$ cat src/rtl/alu_ctrl_pkg.sv
// Shared encodings for the ALU control stage: select codes, ALUOp codes, FSM states.
package alu_ctrl_pkg;

  localparam logic [4:0] SEL_ADD     = 5'b0_0000;
  localparam logic [4:0] SEL_SUB     = 5'b0_0001;
  localparam logic [4:0] SEL_LUI     = 5'b0_0011;
  localparam logic [4:0] SEL_OR      = 5'b0_0100;
  localparam logic [4:0] SEL_AND     = 5'b0_0101;
  localparam logic [4:0] SEL_XOR     = 5'b0_0111;
  localparam logic [4:0] SEL_SLL     = 5'b0_1000;
  localparam logic [4:0] SEL_SRL     = 5'b0_1001;
  localparam logic [4:0] SEL_SRA     = 5'b0_1010;
  localparam logic [4:0] SEL_SLT     = 5'b0_1101;
  localparam logic [4:0] SEL_SLTU    = 5'b0_1111;
  localparam logic [4:0] SEL_M_BASE  = 5'b1_0000;
  localparam logic [4:0] ILLEGAL_SEL = 5'b0_1111;

  localparam logic [1:0] ALUOP_ADD   = 2'b00;
  localparam logic [1:0] ALUOP_SUB   = 2'b01;
  localparam logic [1:0] ALUOP_FUNCT = 2'b10;
  localparam logic [1:0] ALUOP_LUI   = 2'b11;

  typedef enum logic {
    IDLE = 1'b0,
    BUSY = 1'b1
  } state_e;

endpackage

$ cat src/rtl/alu_ctrl_seq_if.sv
// Decode-side handshake and EX-side output bundle of the ALU control stage.
interface alu_ctrl_seq_if #(
  parameter int SEL_W = 5
) ();
  logic             flush;
  logic             in_valid;
  logic             in_ready;
  logic [1:0]       alu_op;
  logic [31:0]      instr;
  logic             alu_src;
  logic             out_valid;
  logic             out_ready;
  logic [SEL_W-1:0] sel;
  logic             illegal;
  logic             m_busy;

  modport master (
    output flush, in_valid, alu_op, instr, alu_src, out_ready,
    input  in_ready, out_valid, sel, illegal, m_busy
  );

  modport slave (
    input  flush, in_valid, alu_op, instr, alu_src, out_ready,
    output in_ready, out_valid, sel, illegal, m_busy
  );
endinterface

$ cat src/rtl/alu_sel_decode.sv
// Combinational ALUOp/funct decode to ALU select code, with RV32M classification.
module alu_sel_decode
  import alu_ctrl_pkg::*;
#(
  parameter int SEL_W    = 5,
  parameter int ENABLE_M = 1
) (
  input  logic [1:0]       alu_op,
  input  logic [31:0]      instr,
  input  logic             alu_src,
  output logic [SEL_W-1:0] sel,
  output logic             illegal,
  output logic             is_m,
  output logic             is_div
);

  logic [2:0] f3;
  logic       alt;
  logic       m_enc;
  logic [4:0] sel5;
  logic       unused_instr_bits;

  assign f3    = instr[14:12];
  assign alt   = instr[30] && !alu_src;
  assign m_enc = !alu_src && instr[25] && !instr[30];
  assign unused_instr_bits = ^{instr[31], instr[29:26], instr[24:15], instr[11:0]};

  // Select-code table; M encodings win over the base funct3 table.
  always_comb begin
    sel5    = SEL_ADD;
    illegal = 1'b0;
    is_m    = 1'b0;
    is_div  = 1'b0;
    unique case (alu_op)
      ALUOP_ADD: sel5 = SEL_ADD;
      ALUOP_SUB: sel5 = SEL_SUB;
      ALUOP_LUI: sel5 = SEL_LUI;
      default: begin
        if (m_enc) begin
          if (ENABLE_M != 0) begin
            is_m   = 1'b1;
            is_div = f3[2];
            sel5   = SEL_M_BASE | {2'b00, f3};
          end else begin
            illegal = 1'b1;
          end
        end else begin
          unique case (f3)
            3'b000: sel5 = alt ? SEL_SUB : SEL_ADD;
            3'b111: begin sel5 = SEL_AND;  illegal = alt; end
            3'b110: begin sel5 = SEL_OR;   illegal = alt; end
            3'b100: begin sel5 = SEL_XOR;  illegal = alt; end
            3'b010: begin sel5 = SEL_SLT;  illegal = alt; end
            3'b011: begin sel5 = SEL_SLTU; illegal = alt; end
            3'b001: begin sel5 = SEL_SLL;  illegal = instr[30]; end
            default: sel5 = instr[30] ? SEL_SRA : SEL_SRL;
          endcase
        end
      end
    endcase
    if (illegal) sel5 = ILLEGAL_SEL;
  end

  assign sel = SEL_W'(sel5);

endmodule

$ cat src/rtl/alu_ctrl_seq.sv
// Registered, handshaked ALU control stage with a multi-cycle RV32M sequencer.
module alu_ctrl_seq
  import alu_ctrl_pkg::*;
#(
  parameter int SEL_W      = 5,
  parameter int MUL_CYCLES = 2,
  parameter int DIV_CYCLES = 32,
  parameter int ENABLE_M   = 1
) (
  input  logic             clk,
  input  logic             rst_n,
  alu_ctrl_seq_if.slave    bus
);

  localparam int MAX_CYCLES = (MUL_CYCLES > DIV_CYCLES) ? MUL_CYCLES : DIV_CYCLES;
  localparam int CNT_W      = $clog2(MAX_CYCLES + 1);
  localparam logic [CNT_W-1:0] MUL_N = CNT_W'(MUL_CYCLES);
  localparam logic [CNT_W-1:0] DIV_N = CNT_W'(DIV_CYCLES);
  localparam logic [CNT_W-1:0] ONE   = CNT_W'(1);

  state_e           state_q, state_d;
  logic [CNT_W-1:0] cnt_q, cnt_d;
  logic             out_valid_q, out_valid_d;
  logic [SEL_W-1:0] sel_q, sel_d;
  logic             illegal_q, illegal_d;
  logic             m_busy_q, m_busy_d;
  logic [SEL_W-1:0] pend_sel_q, pend_sel_d;

  logic [SEL_W-1:0] dec_sel;
  logic             dec_illegal;
  logic             dec_is_m;
  logic             dec_is_div;
  logic [CNT_W-1:0] op_n;
  logic             multi;
  logic             in_ready;
  logic             accept;

  alu_sel_decode #(
    .SEL_W    (SEL_W),
    .ENABLE_M (ENABLE_M)
  ) u_dec (
    .alu_op  (bus.alu_op),
    .instr   (bus.instr),
    .alu_src (bus.alu_src),
    .sel     (dec_sel),
    .illegal (dec_illegal),
    .is_m    (dec_is_m),
    .is_div  (dec_is_div)
  );

  assign op_n  = dec_is_div ? DIV_N : MUL_N;
  assign multi = dec_is_m && (op_n != ONE);

  // rst_n gates readiness so nothing looks acceptable while reset is held.
  assign in_ready = rst_n && (state_q == IDLE) && (!out_valid_q || bus.out_ready) && !bus.flush;
  assign accept   = bus.in_valid && in_ready;

  // Next-state: flush beats everything; BUSY releases the held M code at cnt==1.
  always_comb begin
    state_d     = state_q;
    cnt_d       = cnt_q;
    out_valid_d = out_valid_q;
    sel_d       = sel_q;
    illegal_d   = illegal_q;
    m_busy_d    = m_busy_q;
    pend_sel_d  = pend_sel_q;
    if (bus.flush) begin
      state_d     = IDLE;
      cnt_d       = '0;
      out_valid_d = 1'b0;
      m_busy_d    = 1'b0;
    end else begin
      unique case (state_q)
        IDLE: begin
          if (accept) begin
            if (multi) begin
              state_d     = BUSY;
              cnt_d       = op_n - ONE;
              m_busy_d    = 1'b1;
              out_valid_d = 1'b0;
              pend_sel_d  = dec_sel;
            end else begin
              out_valid_d = 1'b1;
              sel_d       = dec_sel;
              illegal_d   = dec_illegal;
            end
          end else if (out_valid_q && bus.out_ready) begin
            out_valid_d = 1'b0;
          end
        end
        BUSY: begin
          if (cnt_q == ONE) begin
            state_d     = IDLE;
            cnt_d       = '0;
            out_valid_d = 1'b1;
            sel_d       = pend_sel_q;
            illegal_d   = 1'b0;
            m_busy_d    = 1'b0;
          end else begin
            cnt_d = cnt_q - ONE;
          end
        end
        default: state_d = IDLE;
      endcase
    end
  end

  // State and output registers with synchronous active-low reset.
  always_ff @(posedge clk) begin
    if (!rst_n) begin
      state_q     <= IDLE;
      cnt_q       <= '0;
      out_valid_q <= 1'b0;
      sel_q       <= '0;
      illegal_q   <= 1'b0;
      m_busy_q    <= 1'b0;
      pend_sel_q  <= '0;
    end else begin
      state_q     <= state_d;
      cnt_q       <= cnt_d;
      out_valid_q <= out_valid_d;
      sel_q       <= sel_d;
      illegal_q   <= illegal_d;
      m_busy_q    <= m_busy_d;
      pend_sel_q  <= pend_sel_d;
    end
  end

  assign bus.in_ready  = in_ready;
  assign bus.out_valid = out_valid_q;
  assign bus.sel       = sel_q;
  assign bus.illegal   = illegal_q;
  assign bus.m_busy    = m_busy_q;

endmodule

$ cat src/flat_wrapper.sv
// flat-port wrapper written by rule: the top's interface ports become plain ports
module alu_ctrl_seq_flat import alu_ctrl_pkg::*;
#(
  parameter int SEL_W      = 5,
  parameter int MUL_CYCLES = 2,
  parameter int DIV_CYCLES = 32,
  parameter int ENABLE_M   = 1
)
  (clk, rst_n, bus_flush, bus_in_valid, bus_alu_op, bus_instr, bus_alu_src, bus_out_ready, bus_in_ready, bus_out_valid, bus_sel, bus_illegal, bus_m_busy);
  alu_ctrl_seq_if #(.SEL_W(SEL_W)) bus_i ();
  input  logic clk;
  input  logic rst_n;
  input wire logic [$bits(bus_i.flush)-1:0] bus_flush;
  input wire logic [$bits(bus_i.in_valid)-1:0] bus_in_valid;
  input wire logic [$bits(bus_i.alu_op)-1:0] bus_alu_op;
  input wire logic [$bits(bus_i.instr)-1:0] bus_instr;
  input wire logic [$bits(bus_i.alu_src)-1:0] bus_alu_src;
  input wire logic [$bits(bus_i.out_ready)-1:0] bus_out_ready;
  output wire logic [$bits(bus_i.in_ready)-1:0] bus_in_ready;
  output wire logic [$bits(bus_i.out_valid)-1:0] bus_out_valid;
  output wire logic [$bits(bus_i.sel)-1:0] bus_sel;
  output wire logic [$bits(bus_i.illegal)-1:0] bus_illegal;
  output wire logic [$bits(bus_i.m_busy)-1:0] bus_m_busy;
  assign bus_i.flush = bus_flush;
  assign bus_i.in_valid = bus_in_valid;
  assign bus_i.alu_op = bus_alu_op;
  assign bus_i.instr = bus_instr;
  assign bus_i.alu_src = bus_alu_src;
  assign bus_i.out_ready = bus_out_ready;
  assign bus_in_ready = bus_i.in_ready;
  assign bus_out_valid = bus_i.out_valid;
  assign bus_sel = bus_i.sel;
  assign bus_illegal = bus_i.illegal;
  assign bus_m_busy = bus_i.m_busy;
  alu_ctrl_seq #(.SEL_W(SEL_W), .MUL_CYCLES(MUL_CYCLES), .DIV_CYCLES(DIV_CYCLES), .ENABLE_M(ENABLE_M)) u_core (.clk(clk), .rst_n(rst_n), .bus(bus_i));
endmodule
$ cat config.mk
export PLATFORM = asap7
export DESIGN_NAME = alu_ctrl_seq_flat
export DESIGN_NICKNAME = d
export VERILOG_FILES = /design/src/rtl/alu_ctrl_pkg.sv /design/src/rtl/alu_ctrl_seq_if.sv /design/src/rtl/alu_sel_decode.sv /design/src/rtl/alu_ctrl_seq.sv /design/src/flat_wrapper.sv
export SDC_FILE = /design/constraint.sdc
export NUM_CORES = 1
export LEC_CHECK = 0
export ABC_AREA = 1
export BUFFER_PORTS_ARGS = -buffer_cell BUFx4_ASAP7_75t_R
export CORE_ASPECT_RATIO = 2
export CORE_UTILIZATION = 58
export CORNER = TC
export DETAILED_ROUTE_END_ITERATION = 6
export PLACE_DENSITY_LB_ADDON = 0.3
export SLEW_MARGIN = 20
export SYNTH_ARGS = -nofsm -noshare
export SYNTH_HDL_FRONTEND = slang
export SYNTH_HIERARCHICAL = 1
export SYNTH_MINIMUM_KEEP_SIZE = 0
export SYNTH_SLANG_ARGS = --single-unit
$ cat constraint.sdc
# times in ps, capacitances in fF
create_clock -name clk -period 460 [get_ports clk]
set_input_delay 0 -clock clk [delete_from_list [all_inputs] [get_ports clk]]
set_output_delay 0 -clock clk [all_outputs]
set_load 0.5 [all_outputs]
==> impl_metrics.env, run 1 <==
export IMPL_status="complete, no violations"
export IMPL_fp_dieW_microns=6.46
export IMPL_wl_per_cell_microns=1.33
export IMPL_clockPowerShare=0.245
export IMPL_tns_ps=0
export IMPL_setup_slack_ps=186
export IMPL_drv_cap=0
export IMPL_hpwl_microns=330
export IMPL_yosys_area_top_type="DFFHQNx1"
export IMPL_insertion_delay_ps=48
export IMPL_die_h_microns=10.9
export IMPL_cts_setup_buffers=0
export IMPL_clk_pin_slew_ps=35
export IMPL_p_comb_frac=0.235
export IMPL_syn_avg_cell_area_sq_um=0.122
export IMPL_route_detailed_drc=0
export IMPL_tightestPinTransition_ps=120
export IMPL_multi_input_area_sq_um=14.6
export IMPL_clockBufferDepth=2
export IMPL_rsz0062_at_grt="false"
export IMPL_min_path_type="in -> reg"
export IMPL_utilization=0.699
export IMPL_worstPathArrival_ps=310
export IMPL_max_stage_delay_ps=62
export IMPL_fin_crit_sh=0.596
export IMPL_h_tree_depth=1
export IMPL_power_frac_seq=0.520
export IMPL_syn_inst=190
export IMPL_slew_viol_final=0
export IMPL_yosys_top_cells_area="DFFHQNx1 25%, OAI21x1 12%, AOI21x1 9.6%, NAND2x1 8.7%, NOR2x1 8.7%"
export IMPL_r2r_slack_ps=186
export IMPL_drive_gt1_frac=0.321
export IMPL_synth_distinct_cells=27
export IMPL_ir_worst_vdd_v=0.00162
export IMPL_cts_sinks=20
export IMPL_io_pin_count=49
export IMPL_track_usage=0.0690
export IMPL_grt_pass1_vias=1637
export IMPL_critPathLaunchType="flip-flop"
export IMPL_seq_area_frac_synth=0.253
export IMPL_cts_resized_gates=0
export IMPL_critPathKind="reg -> reg"
export IMPL_yosysWarnings=34
export IMPL_finalCriticalPeriod_ps=274
export IMPL_p_per_area_nw_per_um2=3770
export IMPL_fillers=224
export IMPL_initial_core_util=0.604
export IMPL_crit_chain="BUFx3 > NAND3x2 > NOR3x2 > OAI21x1 > OAI21x1 > NOR2x2"
export IMPL_routed_wl_microns=367
export IMPL_yosysTopAreaCellShare=0.253
export IMPL_holdWs_ps=1.85
export IMPL_rows=32
export IMPL_root_buffer="BUFx2"
export IMPL_synth_area_sq_um=23.1
export IMPL_leakage_nw=23.0
export IMPL_die_area_sq_um=70.6
export IMPL_grt_max_degree=22
export IMPL_setup_violations=0
export IMPL_gp_congestion=0.534
export IMPL_cp_end_kind="flip-flop"
export IMPL_grt_pass1_wl_microns=648
export IMPL_place_port_buffers=21
export IMPL_numCtsBuffers=3
export IMPL_skew_ps=5.15
export IMPL_antenna_cells=0
export IMPL_slowest_stage="OAI21x1"
export IMPL_ctsHoldBuffers=5
export IMPL_cts_tree="done"
export IMPL_cpLargestDelayFamily="compound AO/OA/AOI/OAI gates"
export IMPL_drtAntennaViolNets=0
export IMPL_grt_remaining_overflow=0
export IMPL_finalHoldViolCount=0
export IMPL_dr_pass1_iters=4
export IMPL_syn_nets=230
export IMPL_post_place_ws_ps=184
export IMPL_via_per_inst=5.29
export IMPL_critPathBufInv=1
export IMPL_cp_max_fo=21
export IMPL_internal_power_uw=69.6
export IMPL_area_growth_pct=15.7
export IMPL_path_common_cell="OAI21x1"
export IMPL_required_ps=496
export IMPL_ys_ff_latch=20
export IMPL_final_nets=253
export IMPL_fmax_ghz=3.65
export IMPL_core_area_sq_um=38.3
export IMPL_relSlewSlack=0.624
export IMPL_drt_iter0_drc=18
export IMPL_power_uw=101
export IMPL_switching_power_uw=31.0
export IMPL_switching_share=0.308
export IMPL_vias=1459
export IMPL_seqCellArea_sq_um=5.83
[area by class of cell]
type                    count  share of cell area
flip-flops and latches     20               0.218
clock buffers               3             0.00818
well taps                  64              0.0698
inverters                  31              0.0562
multi-input cells         130               0.548
clock inverters             1             0.00273
repair buffers             27              0.0971
[per-layer routing]
metal | global-route usage | wire length [microns] | part of all wire
M6 | 0 | 0 | 0
M4 | 0.0125 | 9 | 0.025
M7 | 0 | 0 | 0
M5 | 0.0268 | 19 | 0.052
M3 | 0.179 | 235 | 0.64
M2 | 0.107 | 103 | 0.28
[registers in the layout, summed over array words and instances, names as in the netlist]
register / cells
u_core/cnt_q: 6
u_core/pend_sel_q: 5
u_core/bus.illegal: 1
u_core/state_q: 1
u_core/bus.out_valid: 1
u_core/bus.m_busy: 1
u_core/bus.sel: 5
[cell families (layout without fill, tap and decap cells)]
kind of cell,Yosys count,count (layout),share of synthesized area
xor gates and xnor gates,2,2,0.0139
DFF,20,20,0.253
buffers and inverters,40,62,0.114
AOI/OAI and AO/OA,55,55,0.274
and+or+nand+nor,73,73,0.346
[through the flow]
stage / instances / instance area, sq um
6_report: 276 / 26.7
5_1_grt: 276 / 26.7
4_1_cts: 276 / 26.7
3_5_place_dp: 267 / 26.1
3_3_place_gp: 267 / 26.1
2_1_floorplan: 190 / 23.1
[cells in the final DEF, fill, tap and decap left out]
| cell type | n |
|---|---|
| AO31x2 | 1 |
| NOR3x1 | 1 |
| OA21x2 | 6 |
| AND2x2 | 5 |
| NOR3x2 | 1 |
| INVx4 | 1 |
| NOR2x1 | 23 |
| NAND3x1 | 5 |
| INVx3 | 1 |
| NAND3x2 | 1 |
| OAI21x1 | 23 |
| XOR2x2 | 2 |
| INVx1 | 23 |
| AND3x1 | 1 |
| AND2x4 | 4 |
| INVx2 | 7 |
| AOI22x1 | 1 |
| NOR2x2 | 5 |
| BUFx4 | 21 |
| BUFx3 | 1 |
| NAND2x1 | 23 |
| NAND2x2 | 4 |
| AOI21x1 | 19 |
| BUFx2 | 8 |
| DFFHQNx1 | 20 |
| AO21x1 | 5 |
[power by group through the flow]
stage          Sequential, mW  Clock (mW)  Combinational (mW)
6_report               0.0524      0.0246              0.0236
5_1_grt                0.0524      0.0265              0.0247
4_1_cts                0.0524      0.0255              0.0238
3_5_place_dp           0.0548           0              0.0231
3_3_place_gp           0.0547           0              0.0226
2_1_floorplan          0.0547           0              0.0180
[worst min-delay path: stages]
cell and delay [ps]:
BUFx4 25, NAND2x2 14, OAI21x1 9, AOI21x1 11
NOR2x1 9
[cell usage after synthesis]
cell,number
INVx4,1
NAND2x2,4
BUFx3,1
BUFx5,1
BUFx6f,5
AOI22x1,1
NOR2x1,23
NAND3x1,5
AO31x2,1
OAI21x1,23
NAND3x2,1
INVx1,23
XOR2x2,2
AO21x1,5
BUFx2,1
NAND2x1,23
BUFx4f,1
AND2x4,4
NOR3x2,1
AOI21x1,19
OA21x2,6
INVx2,7
AND3x1,1
NOR3x1,1
AND2x2,5
NOR2x2,5
DFFHQNx1,20
[final timing paths]
kind	startpoint	cells after the start	end
max	u_core/state_q	6	u_core/bus.sel[0]
min	bus_in_valid	5	u_core/bus.out_valid
max reg2reg	u_core/state_q	6	u_core/bus.sel[0]
min reg2reg	u_core/pend_sel_q[4]	1	u_core/pend_sel_q[4]
Power figures use the tool's default switching activity.
==> run 2: changes to the inputs <==
--- a/config.mk
+++ b/config.mk
@@ -8,7 +8,7 @@
 export ABC_AREA = 1
 export BUFFER_PORTS_ARGS = -buffer_cell BUFx4_ASAP7_75t_R
 export CORE_ASPECT_RATIO = 2
-export CORE_UTILIZATION = 58
+export CORE_UTILIZATION = 48
 export CORNER = TC
 export DETAILED_ROUTE_END_ITERATION = 6
 export PLACE_DENSITY_LB_ADDON = 0.3
==> constraint.sdc (replaced) <==
# times in ps, capacitances in fF
create_clock -name clk -period 237 [get_ports clk]
set_input_delay 0 -clock clk [delete_from_list [all_inputs] [get_ports clk]]
set_output_delay 0 -clock clk [all_outputs]
set_load 0.5 [all_outputs]
==> run 2 against run 1 <==
  * Flip-flop and latch count stayed put
  * Non-clock buffer count is 7 higher
  * Via count is 2.4% higher
==> impl_metrics.env, run 2 (synthesized netlist as in run 1, its figures left out) <==
export IMPL_setup_violations=0
export IMPL_cp_end_kind="flip-flop"
export IMPL_cp_max_fo=12
export IMPL_gp_congestion=0.485
export IMPL_fp_dieW_microns=6.90
export IMPL_fillers=264
export IMPL_cts_tree="done"
export IMPL_core_area_sq_um=47.2
export IMPL_dr_pass1_iters=3
export IMPL_drv_cap=0
export IMPL_grt_pass1_wl_microns=605
export IMPL_numCtsBuffers=3
export IMPL_holdCritStartpoint="bus_in_valid"
export IMPL_place_inst=280
export IMPL_rsz0062_at_grt="false"
export IMPL_finalHoldViolCount=0
export IMPL_critPathBufInv=2
export IMPL_required_ps=273
export IMPL_status="complete, no violations"
export IMPL_die_area_sq_um=81.5
export IMPL_stdcell_area_sq_um=27.7
export IMPL_clockBufferDepth=2
export IMPL_tns_ps=0
export IMPL_clockPowerShare=0.245
export IMPL_die_h_microns=11.8
export IMPL_r2r_slack_ps=14
export IMPL_fin_crit_sh=0.942
export IMPL_finalCriticalPeriod_ps=223
export IMPL_wl_per_cell_microns=1.12
export IMPL_place_port_buffers=21
export IMPL_track_usage=0.0545
export IMPL_grt_max_degree=14
export IMPL_worstPathArrival_ps=260
export IMPL_initial_core_util=0.489
export IMPL_p_comb_frac=0.236
export IMPL_internal_power_uw=136
export IMPL_rows=36
export IMPL_root_buffer="BUFx2"
export IMPL_area_growth_pct=19.8
export IMPL_critPathLaunchType="flip-flop"
export IMPL_holdPathStages=5
export IMPL_io_pin_count=49
export IMPL_setup_slack_ps=13.7
export IMPL_final_nets=260
export IMPL_post_place_ws_ps=12.7
export IMPL_cp_depth=6
export IMPL_drive_gt1_frac=0.342
export IMPL_slew_viol_final=0
export IMPL_cts_setup_buffers=0
export IMPL_crit_chain="BUFx3 > AOI21x1 > OAI21x1 > BUFx6f > AND2x2 > NOR2x1"
export IMPL_finalNonFillerCells=291
export IMPL_tightestPinTransition_ps=63.1
export IMPL_layout_common_cells="23 x INVx1, 23 x NOR2x1, 23 x OAI21x1, 23 x NAND2x1, 21 x BUFx4"
export IMPL_largest_register="u_core/cnt_q"
export IMPL_worstRegToRegCells=6
export IMPL_switching_power_uw=59.7
export IMPL_drtAntennaViolNets=0
export IMPL_skew_ps=3.91
export IMPL_grt_pass1_vias=1514
export IMPL_largest_register_ffs=6
export IMPL_clk_pin_slew_ps=37
export IMPL_via_per_inst=5.13
export IMPL_slowest_stage="DFFHQNx1"
export IMPL_startpoint="u_core/state_q"
export IMPL_hpwl_microns=272
export IMPL_min_path_type="in -> reg"
export IMPL_fmax_ghz=4.48
export IMPL_power_frac_seq=0.519
export IMPL_relSlewSlack=0.803
export IMPL_grt_remaining_overflow=0
export IMPL_insertion_delay_ps=48
export IMPL_p_per_area_nw_per_um2=7080
export IMPL_critPathKind="reg -> reg"
export IMPL_crit_reg2reg_launch="u_core/state_q"
export IMPL_cts_sinks=20
export IMPL_max_stage_delay_ps=77
export IMPL_placed_cell_area_sq_um=26.9
export IMPL_antenna_cells=0
export IMPL_drt_iter0_drc=24
export IMPL_routed_wl_microns=326
export IMPL_vias=1494
export IMPL_h_tree_depth=1
export IMPL_leakage_nw=24.5
export IMPL_switching_share=0.305
export IMPL_ir_worst_vdd_v=0.00291
export IMPL_route_detailed_drc=0
export IMPL_cpLargestDelayFamily="flip-flops"
## run 2: changes by cell type in the layout (fill, tap and decap cells not counted), sizes merged
| cell | delta |
|---|---|
| BUF | +7 |
## run 2: path summary, 6_finish.rpt
check                         endpoint
hold reg to reg   u_core/pend_sel_q[3]
hold / removal    u_core/bus.out_valid
setup reg to reg    u_core/bus.illegal
setup / recovery    u_core/bus.illegal
## run 2: layer usage
metal	wire length, microns	part of all wire	track usage
M2	142	0.44	0.123
M3	165	0.51	0.117
M4	9	0.028	0.0105
M5	8	0.025	0.0122
M6	0	0	0
M7	0	0	0
## run 2: power groups by stage
| stage | clock, mW | combinational, mW | sequential (mW) |
|---|---|---|---|
| 4_1_cts | 0.0495 | 0.0466 | 0.102 |
| 2_1_floorplan | 0 | 0.0348 | 0.106 |
| 3_5_place_dp | 0 | 0.0445 | 0.106 |
| 3_3_place_gp | 0 | 0.0443 | 0.106 |
| 6_report | 0.0479 | 0.0462 | 0.102 |
| 5_1_grt | 0.0527 | 0.0487 | 0.102 |
## run 2: metrics by stage
step                      hold slack [ps]  total power [mW]   util
after CTS                            2.91             0.198  0.585
after global placement               40.3             0.150  0.569
after global routing                 3.26             0.203  0.585
after detailed placement             40.4             0.151  0.569
final                                3.56             0.196  0.585
after floorplan                      17.2             0.141      -
## run 2: timing repair
| item | in CTS | in global routing |
|---|---|---|
| hold buffers | 7 | 0 |
| hold endpoints to repair | 16 | 0 |
| gates resized for setup | 0 | 0 |
## run 2: worst reg2reg max path: cells and delay by family, from the launching register on
kind / cells / stage delay, ps
DFF: 1 / 77
and+or+nand+nor: 2 / 35
AOI/OAI and AO/OA: 2 / 34
buffers and inverters: 2 / 67
## run 2: cell type report
cell class | count | area (sq um) | area share
clock inverter | 1 | 0.0729 | 0.00264
timing repair buffer | 34 | 3.30 | 0.119
tap | 72 | 2.10 | 0.0759
inverter | 31 | 1.50 | 0.0543
clock buffer | 3 | 0.219 | 0.00791
sequential | 20 | 5.83 | 0.211
multi-input combinational | 130 | 14.6 | 0.529
